==> config.mk <==
export PLATFORM = asap7
export DESIGN_NAME = iq_window_gen_flat
export DESIGN_NICKNAME = d
export VERILOG_FILES = /design/src/rtl/iq_gen_pkg.sv /design/src/rtl/iq_window_gen_if.sv /design/src/rtl/iq_lfsr16.sv /design/src/rtl/iq_window_gen.sv /design/src/flat_wrapper.sv
export SDC_FILE = /design/constraint.sdc
export NUM_CORES = 1
export LEC_CHECK = 0
export BUFFER_PORTS_ARGS = -buffer_cell BUFx4_ASAP7_75t_R
export CORE_MARGIN = 1
export CORE_UTILIZATION = 30
export CORNER = TC
export CTS_BUF_LIST = BUFx16f_ASAP7_75t_R
export CTS_CLUSTER_SIZE = 24
export DETAILED_ROUTE_END_ITERATION = 8
export GPL_ROUTABILITY_DRIVEN = 1
export PLACE_DENSITY = 0.59
export SETUP_SLACK_MARGIN = 5.0
export SKIP_LAST_GASP = 1
export SLEW_MARGIN = 30
export SYNTH_ARGS = -nofsm -noshare
export SYNTH_HDL_FRONTEND = slang
export SYNTH_SLANG_ARGS = --single-unit
==> constraint.sdc <==
# times in ps, capacitances in fF
create_clock -name clk -period 543 [get_ports clk]
set_input_delay 108.6 -clock clk [delete_from_list [all_inputs] [get_ports clk]]
set_output_delay 108.6 -clock clk [all_outputs]
set_load 5 [all_outputs]
==> src/rtl/iq_gen_pkg.sv <==
// Shared types and constants for the windowed I/Q test-sample generator.
// Holds the FSM encoding, pattern selects, LFSR definition and default widths.
package iq_gen_pkg;

    typedef enum logic [1:0] {
        ST_IDLE   = 2'd0,
        ST_CLEAR  = 2'd1,
        ST_STREAM = 2'd2,
        ST_DONE   = 2'd3
    } iq_state_e;

    localparam logic [1:0] MODE_RAMP  = 2'd0;
    localparam logic [1:0] MODE_CONST = 2'd1;
    localparam logic [1:0] MODE_LFSR  = 2'd2;
    localparam logic [1:0] MODE_ALT   = 2'd3;

    // Fibonacci taps 16,14,13,11 expressed as bit positions 15,13,12,10.
    localparam int              LFSR_W    = 16;
    localparam logic [LFSR_W-1:0] LFSR_TAPS = 16'hB400;

    localparam int DEF_DATA_W  = 8;
    localparam int DEF_ACC_W   = 30;
    localparam int DEF_WIN_LEN = 16;

    function automatic logic [LFSR_W-1:0] lfsr_next(input logic [LFSR_W-1:0] cur);
        return {cur[LFSR_W-2:0], ^(cur & LFSR_TAPS)};
    endfunction

endpackage

==> src/rtl/iq_window_gen_if.sv <==
// I/Q sample stream: valid/ready handshake carrying one real/imag pair per beat
// with start- and end-of-window qualifiers.
interface iq_window_gen_if
    import iq_gen_pkg::*;
#(
    parameter int DATA_W = DEF_DATA_W
);
    logic              out_valid;
    logic              out_ready;
    logic [DATA_W-1:0] out_real;
    logic [DATA_W-1:0] out_imag;
    logic              out_sof;
    logic              out_eof;

    modport master (
        output out_valid,
        output out_real,
        output out_imag,
        output out_sof,
        output out_eof,
        input  out_ready
    );

    modport slave (
        input  out_valid,
        input  out_real,
        input  out_imag,
        input  out_sof,
        input  out_eof,
        output out_ready
    );
endinterface

==> src/rtl/iq_lfsr16.sv <==
// 16-bit Fibonacci LFSR with synchronous load and step enable.
// Latency: state updates on the clock after load/step; load wins over step.
// Backpressure: none; the caller only asserts step on an accepted beat.
module iq_lfsr16
    import iq_gen_pkg::*;
(
    input  logic              clk,
    input  logic              aclr_n,
    input  logic              load,
    input  logic [LFSR_W-1:0] load_val,
    input  logic              step,
    output logic [LFSR_W-1:0] state
);

    always_ff @(posedge clk or negedge aclr_n) begin
        if (!aclr_n) begin
            state <= '0;
        end else if (load) begin
            state <= load_val;
        end else if (step) begin
            state <= lfsr_next(state);
        end
    end

endmodule

==> src/rtl/iq_window_gen.sv <==
// Windowed I/Q source: one win_clr pulse, then WIN_LEN patterned beats with sof/eof, then done.
// Latency: win_clr 1 cycle after start, beat 0 after 2; done 1 cycle after the last acceptance.
// Backpressure: out_ready low holds the beat stable; IQ_REF_ENERGY_EN builds ref_energy, else 0.
module iq_window_gen
    import iq_gen_pkg::*;
#(
    parameter int DATA_W  = DEF_DATA_W,
    parameter int WIN_LEN = DEF_WIN_LEN,
    parameter int ACC_W   = DEF_ACC_W
) (
    input  logic              clk,
    input  logic              aclr_n,
    input  logic              start,
    input  logic [1:0]        mode,
    input  logic [DATA_W-1:0] seed,
    output logic              win_clr,
    iq_window_gen_if.master   stream,
    output logic              busy,
    output logic              done,
    output logic [ACC_W-1:0]  ref_energy
);

    localparam logic [15:0] LAST_K = 16'(WIN_LEN - 1);

    iq_state_e         state;
    iq_state_e         state_nxt;
    logic [1:0]        mode_q;
    logic [DATA_W-1:0] seed_q;
    logic [15:0]       beat_k;
    logic [7:0]        seed8;
    logic [LFSR_W-1:0] lfsr_ld;
    logic [LFSR_W-1:0] lfsr_q;
    logic              lfsr_load;
    logic              streaming;
    logic              accept;
    logic              last_beat;
    logic              start_ok;
    logic [DATA_W-1:0] k_d;
    logic [DATA_W-1:0] pat_real;
    logic [DATA_W-1:0] pat_imag;

    always_ff @(posedge clk or negedge aclr_n) begin
        if (!aclr_n) begin
            state <= ST_IDLE;
        end else begin
            state <= state_nxt;
        end
    end

    // Every control output is a pure decode of the registered state, so
    // out_ready only ever steers state_nxt.
    always_comb begin
        state_nxt = state;
        win_clr   = 1'b0;
        streaming = 1'b0;
        busy      = 1'b1;
        done      = 1'b0;
        case (state)
            ST_IDLE: begin
                busy = 1'b0;
                if (start) begin
                    state_nxt = ST_CLEAR;
                end
            end
            ST_CLEAR: begin
                win_clr   = 1'b1;
                state_nxt = ST_STREAM;
            end
            ST_STREAM: begin
                streaming = 1'b1;
                if (stream.out_ready && last_beat) begin
                    state_nxt = ST_DONE;
                end
            end
            ST_DONE: begin
                done      = 1'b1;
                state_nxt = ST_IDLE;
            end
            default: begin
                state_nxt = ST_IDLE;
            end
        endcase
    end

    assign start_ok  = (state == ST_IDLE) && start;
    assign accept    = streaming && stream.out_ready;
    assign last_beat = (beat_k == LAST_K);

    always_ff @(posedge clk or negedge aclr_n) begin
        if (!aclr_n) begin
            mode_q <= MODE_RAMP;
            seed_q <= '0;
            beat_k <= '0;
        end else if (start_ok) begin
            mode_q <= mode;
            seed_q <= seed;
            beat_k <= '0;
        end else if (accept) begin
            beat_k <= beat_k + 16'd1;
        end
    end

    // Load value {seed, ~seed} can never be all zeros, so the LFSR cannot lock up.
    assign seed8     = 8'(seed_q);
    assign lfsr_ld   = {seed8, ~seed8};
    assign lfsr_load = (state == ST_CLEAR);

    iq_lfsr16 u_lfsr (
        .clk      (clk),
        .aclr_n   (aclr_n),
        .load     (lfsr_load),
        .load_val (lfsr_ld),
        .step     (accept),
        .state    (lfsr_q)
    );

    assign k_d = DATA_W'(beat_k);

    always_comb begin
        pat_real = seed_q;
        pat_imag = seed_q;
        case (mode_q)
            MODE_RAMP: begin
                pat_real = seed_q + k_d;
                pat_imag = seed_q - k_d;
            end
            MODE_CONST: begin
                pat_real = seed_q;
                pat_imag = seed_q;
            end
            MODE_LFSR: begin
                pat_real = DATA_W'(lfsr_q[7:0]);
                pat_imag = DATA_W'(lfsr_q[15:8]);
            end
            MODE_ALT: begin
                pat_real = beat_k[0] ? ~seed_q : seed_q;
                pat_imag = '0;
            end
            default: begin
                pat_real = '0;
                pat_imag = '0;
            end
        endcase
    end

    assign stream.out_valid = streaming;
    assign stream.out_real  = streaming ? pat_real : '0;
    assign stream.out_imag  = streaming ? pat_imag : '0;
    assign stream.out_sof   = streaming && (beat_k == 16'd0);
    assign stream.out_eof   = streaming && last_beat;

`ifdef IQ_REF_ENERGY_EN
    localparam int SQ_W = 2 * DATA_W + 1;

    logic [SQ_W-1:0]  re_x;
    logic [SQ_W-1:0]  im_x;
    logic [SQ_W-1:0]  beat_sq;
    logic [ACC_W-1:0] acc_q;

    assign re_x    = SQ_W'(pat_real);
    assign im_x    = SQ_W'(pat_imag);
    assign beat_sq = re_x * re_x + im_x * im_x;

    // Cleared as the window is launched, so it already reads 0 in the CLEAR cycle.
    always_ff @(posedge clk or negedge aclr_n) begin
        if (!aclr_n) begin
            acc_q <= '0;
        end else if (start_ok) begin
            acc_q <= '0;
        end else if (accept) begin
            acc_q <= acc_q + ACC_W'(beat_sq);
        end
    end

    assign ref_energy = acc_q;
`else
    assign ref_energy = '0;
`endif

endmodule
==> src/flat_wrapper.sv <==
// flat-port wrapper written by rule: the top's interface ports become plain ports
module iq_window_gen_flat import iq_gen_pkg::*;
#(
    parameter int DATA_W  = DEF_DATA_W,
    parameter int WIN_LEN = DEF_WIN_LEN,
    parameter int ACC_W   = DEF_ACC_W
)
  (clk, aclr_n, start, mode, seed, win_clr, busy, done, ref_energy, stream_out_valid, stream_out_real, stream_out_imag, stream_out_sof, stream_out_eof, stream_out_ready);
  iq_window_gen_if #(.DATA_W(DATA_W)) stream_i ();
  input  logic clk;
  input  logic aclr_n;
  input  logic start;
  input  logic [1:0] mode;
  input  logic [DATA_W-1:0] seed;
  output logic win_clr;
  output logic busy;
  output logic done;
  output logic [ACC_W-1:0] ref_energy;
  output wire logic [$bits(stream_i.out_valid)-1:0] stream_out_valid;
  output wire logic [$bits(stream_i.out_real)-1:0] stream_out_real;
  output wire logic [$bits(stream_i.out_imag)-1:0] stream_out_imag;
  output wire logic [$bits(stream_i.out_sof)-1:0] stream_out_sof;
  output wire logic [$bits(stream_i.out_eof)-1:0] stream_out_eof;
  input wire logic [$bits(stream_i.out_ready)-1:0] stream_out_ready;
  assign stream_out_valid = stream_i.out_valid;
  assign stream_out_real = stream_i.out_real;
  assign stream_out_imag = stream_i.out_imag;
  assign stream_out_sof = stream_i.out_sof;
  assign stream_out_eof = stream_i.out_eof;
  assign stream_i.out_ready = stream_out_ready;
  iq_window_gen #(.DATA_W(DATA_W), .WIN_LEN(WIN_LEN), .ACC_W(ACC_W)) u_core (.clk(clk), .aclr_n(aclr_n), .start(start), .mode(mode), .seed(seed), .win_clr(win_clr), .stream(stream_i), .busy(busy), .done(done), .ref_energy(ref_energy));
endmodule
== Word level (Yosys, flattened, before mapping) ==
Index checks and enable logic that the tools add are counted.
W data, S select, Z words.

* Add/sub/neg operators: 3
* $mul: 0
* Divide/modulo/power cells: 0
* $lt $le $gt $ge: 0
* Eq/ne operators: 9
* Shift-type cells: 0
* Multiplexer cells: 16
* Bitwise logic cells: 1
* Reduce and logical (&&, ||, !) cells: 12

{| class="wikitable"
|+ Operators with widths
! cell !! number
|-
| $mux W16 || 4
|-
| $pmux W8 S4 || 2
|-
| $mux W8 || 3
|-
| $add A16 B1 Y16 const B || 1
|-
| $eq A16 B4 Y1 const B || 1
|-
| $logic_not A16 Y1 || 1
|-
| $reduce_xor A16 Y1 || 1
|-
| $add A8 B8 Y8 || 1
|-
| $eq A2 B2 Y1 const B || 4
|-
| $not A8 Y8 || 1
|-
| $pmux W2 S4 || 1
|-
| $sub A8 B8 Y8 || 1
|-
| $logic_and A1 B1 Y1 || 5
|-
| $eq A2 B1 Y1 const B || 2
|-
| $logic_not A2 Y1 || 2
|-
| $mux W1 || 4
|-
| $mux W2 || 2
|-
| $reduce_bool A2 Y1 || 2
|-
| $ne A2 B1 Y1 const B || 1
|-
| $ne A2 B2 Y1 const B || 1
|-
| $reduce_and A2 Y1 || 1
|}

* Flip-flop bits (word level): 44
* Latch bits: 0
* Memory bits (writable): 0
* Bits in read-only memories: 0
* Input port bits: 14
* Memories: 0

== Longest topological paths before layout ==
Gate-level depths: netlist of run 1.

* Word-level depth: 5
* Depth in mapped cells: 10

== Modules after synthesis ==
From an unflattened synthesis of run 1, not the netlist that was laid out.

* Cells, all modules: 401
* Area, all modules: 51.672 um^2

{| class="wikitable"
|+ By module, submodules not included
! module !! instances !! cells each !! area each (um^2) !! sequential area each (um^2)
|-
| iq_window_gen || 1 || 310 || 38.462 || 10.614
|-
| iq_lfsr16 || 1 || 91 || 13.209 || 6.065
|}

== Worst setup path before layout of run 1 ==
Ideal clock, no wire load.

* Path type: register to output
* Start: reg u_core.beat_k[0]
* End: out stream_out_imag[6]
* Arrival: 357.7 ps
* Required time: 434.4 ps
* Slack: 76.7 ps
* Cell stages (with the launch flop): 11
* Path buffers: 1
* Cell sequence: DFFASRHQNx1 BUFx2 INVx1 AND2x2 FAx1 MAJx2 OA221x2 OR3x1 AO211x2 AO21x1 AOI21x1

* Longest elaborated chain between the ends: 3

{| class="wikitable"
|+ RTL lines
! item !! RTL line !! text
|-
| start, declared || iq_window_gen.sv:29 || <nowiki>logic [15:0] beat_k;</nowiki>
|-
| start signal, assigned || iq_window_gen.sv:99 || <nowiki>beat_k <= beat_k + 16'd1;</nowiki>
|-
| $sub A8 B8 Y8 || iq_window_gen.sv:125 || <nowiki>pat_imag = seed_q - k_d;</nowiki>
|-
| $pmux W8 S4 || iq_window_gen.sv:122 || <nowiki>case (mode_q)</nowiki>
|-
| $mux W8 || iq_window_gen.sv:148 || <nowiki>assign stream.out_imag = streaming ? pat_imag : '0;</nowiki>
|-
| end, declared || flat_wrapper.sv:21 || <nowiki>output wire logic [$bits(stream_i.out_imag)-1:0] stream_out_imag;</nowiki>
|}

Every way passes these cells.

== Worst setup path after layout of run 1 ==
* Start: reg u_core.seed_q[4], in the netlist u_core.seed8[4]
* End: out stream_out_imag[7]

* Longest elaborated chain between the ends: 3

{| class="wikitable"
|+ RTL lines
! item !! RTL line !! text
|-
| start, declared || iq_window_gen.sv:28 || <nowiki>logic [DATA_W-1:0] seed_q;</nowiki>
|-
| start signal, assigned || iq_window_gen.sv:92 || <nowiki>seed_q <= '0;</nowiki>
|-
| start signal, assigned || iq_window_gen.sv:96 || <nowiki>seed_q <= seed;</nowiki>
|-
| $sub A8 B8 Y8 || iq_window_gen.sv:125 ||
|-
| $pmux W8 S4 || iq_window_gen.sv:122 ||
|-
| $mux W8 || iq_window_gen.sv:148 ||
|}

Every way passes these cells.

==> results.py, run 1 <==
metrics = {
    "pwr": {
        "intPower_uw": 433,
        "clock_power_share_pct": 13.3,
        "p_sw_uw": 345,
        "powerDensity_nw_per_um2": 12700,
        "power_frac_comb_pct": 63.7,
        "power.share.switching_pct": 44.3,
        "ir_worst_vdd_uv": 2860,
        "pwr-share-seq_pct": 22.9,
        "p_leak_uw": 0.0467,
    },
    "setup_path": {
        "cp.arrival_ps": 416,
        "slowest_stage": "DFFASRHQNx1",
        "reg2reg_slack_ps": 158,
        "cp_top_family": "simple AND/OR/NAND/NOR gates",
        "worstSetupPathType": "flop to output pin",
        "worstSetupEndpointType": "output pin",
        "critPathRequiredTime_ps": 434,
        "crit_path_cell_trace": "INVx1 -> AND2x2 -> OR3x1 -> AND5x1 -> MAJx2 -> OA211x2 -> AO221x1 -> BUFx4",
        "crit_path_max_fanout": 7,
        "cpPeakStageDelay_ps": 85,
        "critPathBufInv": 2,
        "critPathLaunchType": "flop",
    },
    "floorplanning": {
        "initial_utilization_pct": 30.3,
        "core.rowCount": 49,
        "die-height_um": 15.3,
        "core_area_um2": 176,
        "ioPinCount": 66,
        "die_w_um": 15.3,
        "die_area_um2": 235,
    },
    "placement": {
        "gp_congestion": 0.560,
        "place_ws_ps": 57.7,
        "io_buffers": 35,
        "hpwl_um": 931,
    },
    "sta": {
        "final_hold_viol_count": 0,
        "setup_ws_ps": 18.9,
        "finalSetupViolations": 0,
        "max_freq_mhz": 1910,
        "clock-skew-final_ps": 3.27,
        "min_period_over_period_pct": 96.5,
        "slew_violations": 0,
        "slew_headroom_pct": 61.9,
        "finalCriticalPeriod_ps": 524,
        "setup_tns_ps": 0,
        "rsz0062_at_grt": "false",
        "worst_pin_slew_ps": 122,
    },
    "grt": {
        "grt_usage_pct": 6.50,
        "grt_start_max_net_pins": 45,
        "grt_overflow_total": 0,
        "grt_pass1_wl_mm": 1.90,
        "first_global_vias": 3589,
    },
    "finish": {
        "layout_common_cells": "DFFASRHQNx1 (44), TIEHIx1 (44), INVx1 (40)",
        "insertedDiodeCount": 0,
        "drive_above_1_share_pct": 33.7,
        "area_growth_syn_to_layout_pct": 15.5,
        "nets": 508,
    },
    "route": {
        "drtIter0Drc": 152,
        "drc": 0,
        "firstDrtPassIters": 4,
        "vias_per_cell": 6.79,
        "wl_per_cell_um": 2.12,
        "vias": 4015,
        "wirelength_mm": 1.25,
        "postRouteAntennaNets": 0,
    },
    "synthesis": {
        "ys_seq_elements": 44,
        "synth_top_cell_by_area": "DFFASRHQNx1",
        "synth_top_cell_area_share_pct": 31.3,
        "netlist_area_um2": 53.2,
        "avgSynthCellArea_um2": 0.126,
        "synth.area.top_cells": "DFFASRHQNx1 (31%), BUFx2 (7.7%), AO21x1 (6.1%)",
        "synth_cells": 422,
        "ys_warn_count": 1,
        "synth_seq_area_share_pct": 31.3,
        "synthDistinctLibCells": 36,
    },
    "clock_network": {
        "cts.clk_slew.worst_paths_ps": 13,
        "ctsHoldBuffers": 0,
        "cts_tree": "built",
        "clock_latency_ps": 42,
        "cts_htree_levels": 2,
        "cts.path.max_buffers": 2,
        "cts_inserted_buffers": 5,
        "cts_resized": 0,
        "cts_setup_buffers": 0,
        "clkSinkCount": 44,
        "clockRootBuffer": "BUFx16f",
    },
    "run_status": {
        "status": "completed",
    },
    "worst_hold_path": {
        "min_path_type": "flop to flop",
    },
    "run": {
        "maxCapViolations": 0,
    },
}
[worst reg2reg max path, delay by kind of cell, from the launching register on]
kind	cells	stage delay [ps]
xor+xnor	1	36
flops	1	80
simple gates	5	153
buf+inv	3	98
[final cells by class]
| type | instances | area [um2] |
|---|---|---|
| clock buffer | 5 | 1.60 |
| clock inverter | 3 | 0.175 |
| fill | 837 | 114 |
| inverter | 40 | 1.75 |
| multi-input combinational | 279 | 30.5 |
| sequential | 44 | 16.7 |
| tap | 98 | 2.86 |
| tie | 74 | 3.24 |
| timing repair buffer | 48 | 4.71 |
[worst paths after layout]
path                              startpoint  cells after the start            endpoint
setup / recovery             u_core.seed8[4]                      8  stream_out_imag[7]
hold / removal             u_core.beat_k[14]                      2   u_core.beat_k[14]
setup reg to reg             u_core.state[1]                      9   u_core.beat_k[15]
hold reg to reg            u_core.beat_k[14]                      2   u_core.beat_k[14]
max in group asynchronous             aclr_n                      1    u_core.beat_k[0]
min in group asynchronous             aclr_n                      1   u_core.beat_k[13]
[flip-flops by register name, indices dropped and copies added, names as in the netlist]
| name | count |
|---|---|
| u_core.beat_k | 16 |
| u_core.mode_q | 2 |
| u_core.seed8 | 8 |
| u_core.state | 2 |
| u_core.u_lfsr.state | 16 |
[power groups by stage]
stage	logic, uW	clock network [uW]	registers, uW
detailed placement	492	0	181
finish	496	104	179
floorplan	426	0	162
global placement	491	0	181
global route	518	108	182
CTS	493	105	180
[Yosys cell counts, drive strengths merged]
cell type / count
BUF: 57
DFFASRHQN: 44
INV: 40
AO21: 37
NAND2: 31
AND2: 28
XNOR2: 19
AND3: 18
OA211: 17
OR3: 16
OA21: 12
NOR2: 11
OR2: 10
OAI21: 9
AO32: 8
MAJ: 8
OR4: 8
XOR2: 8
AND4: 5
OAI22: 5
AO221: 4
NAND3: 4
OA222: 4
AND5: 3
AO22: 3
AOI21: 3
AO211: 2
FA: 2
AOI211: 1
AOI22: 1
NOR3: 1
OA221: 1
TIEHI: 1
TIELO: 1
[routing by layer]
metal  vias to the layer above  global-route usage (%)  wire length (um)
M4                          35                    1.78               133
M2                        2227                    15.9               494
M6                           0                       0                 0
M1                        1484                       -                 -
M5                           0                    1.44                30
M7                           -                       0                 0
M3                         269                    12.6               593
[cells by family (layout without fill, tap and decap cells)]
logic type               after synthesis  count (layout)  synth area share [%]
adder cells (fa/ha/maj)               10              10                  2.74
buffers and inverters                 97              96                  11.2
AO/OA/AOI/OAI                        107             107                  22.9
XOR/XNOR                              27              27                  8.13
flip-flops                            44              44                  31.3
AND/OR/NAND/NOR                      135             135                  23.5
other                                  2              74                 0.164
[stage by stage]
step / hold WS, ps / utilization (%) / cell area, um2 / cells / total power (uW)
3_5_place_dp: 73.0 / 33.9 / 59.6 / 582 / 672
3_3_place_gp: 73.0 / 33.9 / 59.6 / 582 / 672
6_report: 72.6 / 35.0 / 61.5 / 591 / 778
2_1_floorplan: 69.5 / - / 56.4 / 494 / 588
4_1_cts: 73.2 / 35.0 / 61.4 / 590 / 777
5_1_grt: 75.3 / 35.0 / 61.5 / 591 / 808
Power figures use the tool's default switching activity.
==> run 2: changes to the inputs <==
ABC_AREA = 1   (was default)
==> run 2 against run 1 <==
Register-to-register slack improved by 21 ps. Cell count rose by 5.4%. Total power rose by 8.6%. Design area rose by 4.3%. Non-clock buffer count fell by 11. Synthesized cell count rose by 9.7%. Die area rose by 6.5%. Largest power group unchanged. Highest routed layer unchanged.
==> results.py, run 2 <==
metrics = {
    "setup_path": {
        "cp.arrival_ps": 382,
        "slowest_stage": "DFFASRHQNx1",
        "cp_top_family": "simple AND/OR/NAND/NOR gates",
        "critPathBufInv": 2,
        "crit_path_cell_trace": "INVx1 -> NOR2x1 -> FAx1 -> NOR2x1 -> OAI21x1 -> AND2x2 -> OAI21x1 -> NAND2x1 -> AOI21x1 -> BUFx4",
        "critPathLaunchType": "flop",
        "critPathRequiredTime_ps": 434,
        "worstSetupPathType": "flop to output pin",
        "worstSetupEndpointType": "output pin",
        "crit_path_max_fanout": 5,
        "cpPeakStageDelay_ps": 78,
        "crit_cells": 10,
        "ff2ff_path_depth": 7,
    },
    "grt": {
        "global_route.usage.m4_pct": 1.42,
        "grt_usage_pct": 6.08,
        "m2_usage_pct": 14.8,
        "first_global_vias": 3745,
        "use_m3_pct": 11.8,
        "top_usage_layer": "M2",
        "grt_overflow_total": 0,
        "grt_pass1_wl_mm": 1.93,
        "grt_start_max_net_pins": 45,
    },
    "clock_network": {
        "cts.clk_slew.worst_paths_ps": 11,
        "ctsHoldBuffers": 0,
        "cts.path.max_buffers": 2,
        "cts_htree_levels": 2,
        "clockRootBuffer": "BUFx16f",
        "clkSinkCount": 44,
        "cts_resized": 0,
        "cts_setup_buffers": 0,
        "cts_tree": "built",
        "clock_latency_ps": 42,
        "cts_inserted_buffers": 5,
    },
    "floorplanning": {
        "die-height_um": 15.8,
        "ioPinCount": 66,
        "core.rowCount": 50,
        "core_area_um2": 186,
        "initial_utilization_pct": 30.8,
        "die_w_um": 15.8,
        "die_area_um2": 250,
    },
    "worst_hold_path": {
        "min_path_cells": 2,
        "min_path_type": "flop to flop",
    },
    "run_status": {
        "status": "completed",
    },
    "run": {
        "maxCapViolations": 0,
    },
    "synthesis": {
        "synthDistinctLibCells": 42,
        "yosysMostFrequentCell": "INVx1",
        "synth.area.top_cells": "DFFASRHQNx1 (29%), AOI21x1 (6.9%), NOR2x1 (6.0%)",
        "synth_cells": 463,
        "synth_seq_area_share_pct": 29.1,
        "yosys-top-cells-count": "INVx1 (58), DFFASRHQNx1 (44), BUFx2 (42)",
        "synthArstFlopShare_pct": 100,
        "synth_top_cell_by_area": "DFFASRHQNx1",
        "synthFlopType": "DFFASRHQNx1",
        "ys_seq_elements": 44,
        "netlist_area_um2": 57.2,
        "ys_warn_count": 1,
        "synth_top_cell_area_share_pct": 29.1,
        "avgSynthCellArea_um2": 0.124,
    },
    "route": {
        "drc": 0,
        "vias": 4055,
        "wl_per_cell_um": 1.99,
        "firstDrtPassIters": 4,
        "vias_per_cell": 6.51,
        "wirelength_mm": 1.24,
        "drtIter0Drc": 67,
        "postRouteAntennaNets": 0,
    },
    "pwr": {
        "p_leak_uw": 0.0443,
        "powerDensity_nw_per_um2": 13200,
        "ir_worst_vdd_uv": 2660,
    },
    "finish": {
        "drive_above_1_share_pct": 22.6,
        "nets": 539,
        "final_common_cell": "INVx1",
        "insertedDiodeCount": 0,
        "area_growth_syn_to_layout_pct": 12.1,
        "finalInstanceArea_um2": 64.2,
        "layout_common_cells": "INVx1 (58), DFFASRHQNx1 (44), TIEHIx1 (44)",
        "fillers": 946,
    },
    "sta": {
        "setup_tns_ps": 0,
        "rsz0062_at_grt": "false",
        "slew_violations": 0,
        "finalSetupViolations": 0,
        "clock-skew-final_ps": 3.77,
        "final_hold_viol_count": 0,
        "finalCriticalPeriod_ps": 491,
        "worst_pin_slew_ps": 134,
        "slew_headroom_pct": 58.1,
        "min_period_over_period_pct": 90.3,
        "max_freq_mhz": 2040,
        "setup_ws_ps": 52.4,
    },
    "placement": {
        "gp_congestion": 0.609,
        "hpwl_mm": 1.01,
        "io_buffers": 35,
        "placed_area_um2": 62.4,
        "place_ws_ps": 98.4,
    },
}
==> run 2: through the flow <==
| step | total power, uW | instances | hold WS [ps] | util, % |
|---|---|---|---|---|
| 2_1_floorplan | 656 | 535 | 69.7 | - |
| 3_3_place_gp | 740 | 616 | 73.9 | 33.6 |
| 3_5_place_dp | 743 | 616 | 74.5 | 33.6 |
| 4_1_cts | 847 | 623 | 75.2 | 34.5 |
| 5_1_grt | 876 | 623 | 77.9 | 34.5 |
| 6_report | 845 | 623 | 74.7 | 34.5 |
==> run 2: final cells by class <==
cell class	instances	area (um2)	share of cell area, %
tap	100	2.92	4.55
timing repair buffer	37	3.75	5.84
sequential	44	16.7	26.0
clock buffer	5	1.60	2.50
inverter	65	2.96	4.61
multi-input combinational	296	32.9	51.2
tie	74	3.24	5.05
clock inverter	2	0.146	0.227
==> run 2: per-layer routing <==
layer	wire [um]	up-vias	part of all wire, %
M7	0	-	0
M6	0	0	0
M5	36	0	2.9
M4	96	39	7.7
M3	580	220	47
M2	525	2257	42
M1	-	1539	-
==> run 2: cells by family (layout without fill, tap and decap cells) <==
| logic type | after synthesis | count (layout) | share of synthesized area, % |
|---|---|---|---|
| xor gates and xnor gates | 20 | 20 | 5.63 |
| DFF | 44 | 44 | 29.1 |
| adders and majority gates | 4 | 4 | 1.17 |
| other | 2 | 74 | 0.153 |
| AOI/OAI and AO/OA | 130 | 130 | 26.3 |
| and+or+nand+nor | 142 | 142 | 24.4 |
| buffers and inverters | 121 | 109 | 13.3 |
==> run 2: final timing paths <==
kind	end	from	slack, ps
max	stream_out_imag[6]	u_core.seed8[0]	52
min	u_core.beat_k[15]	u_core.beat_k[15]	75
max reg2reg	u_core.beat_k[11]	u_core.state[1]	179
min reg2reg	u_core.beat_k[15]	u_core.beat_k[15]	75
max in group asynchronous	u_core.beat_k[12]	aclr_n	424
min in group asynchronous	u_core.u_lfsr.state[8]	aclr_n	86
==> run 2: worst register-to-register path, stage by stage (launching register included) <==
cell and delay, ps:
DFFASRHQNx1 107, NOR2x2 57, NAND2x2 52, NAND2x2 30, NAND3x2 31, NOR2x2 19, NAND2x1 17, AND3x2 30
==> run 2: report_power, final <==
part | internal, uW | leakage [uW] | switching, uW
sequential | 127 | 0.00710 | 51.4
clock | 65.0 | 0.00271 | 38.0
combinational | 230 | 0.0345 | 333
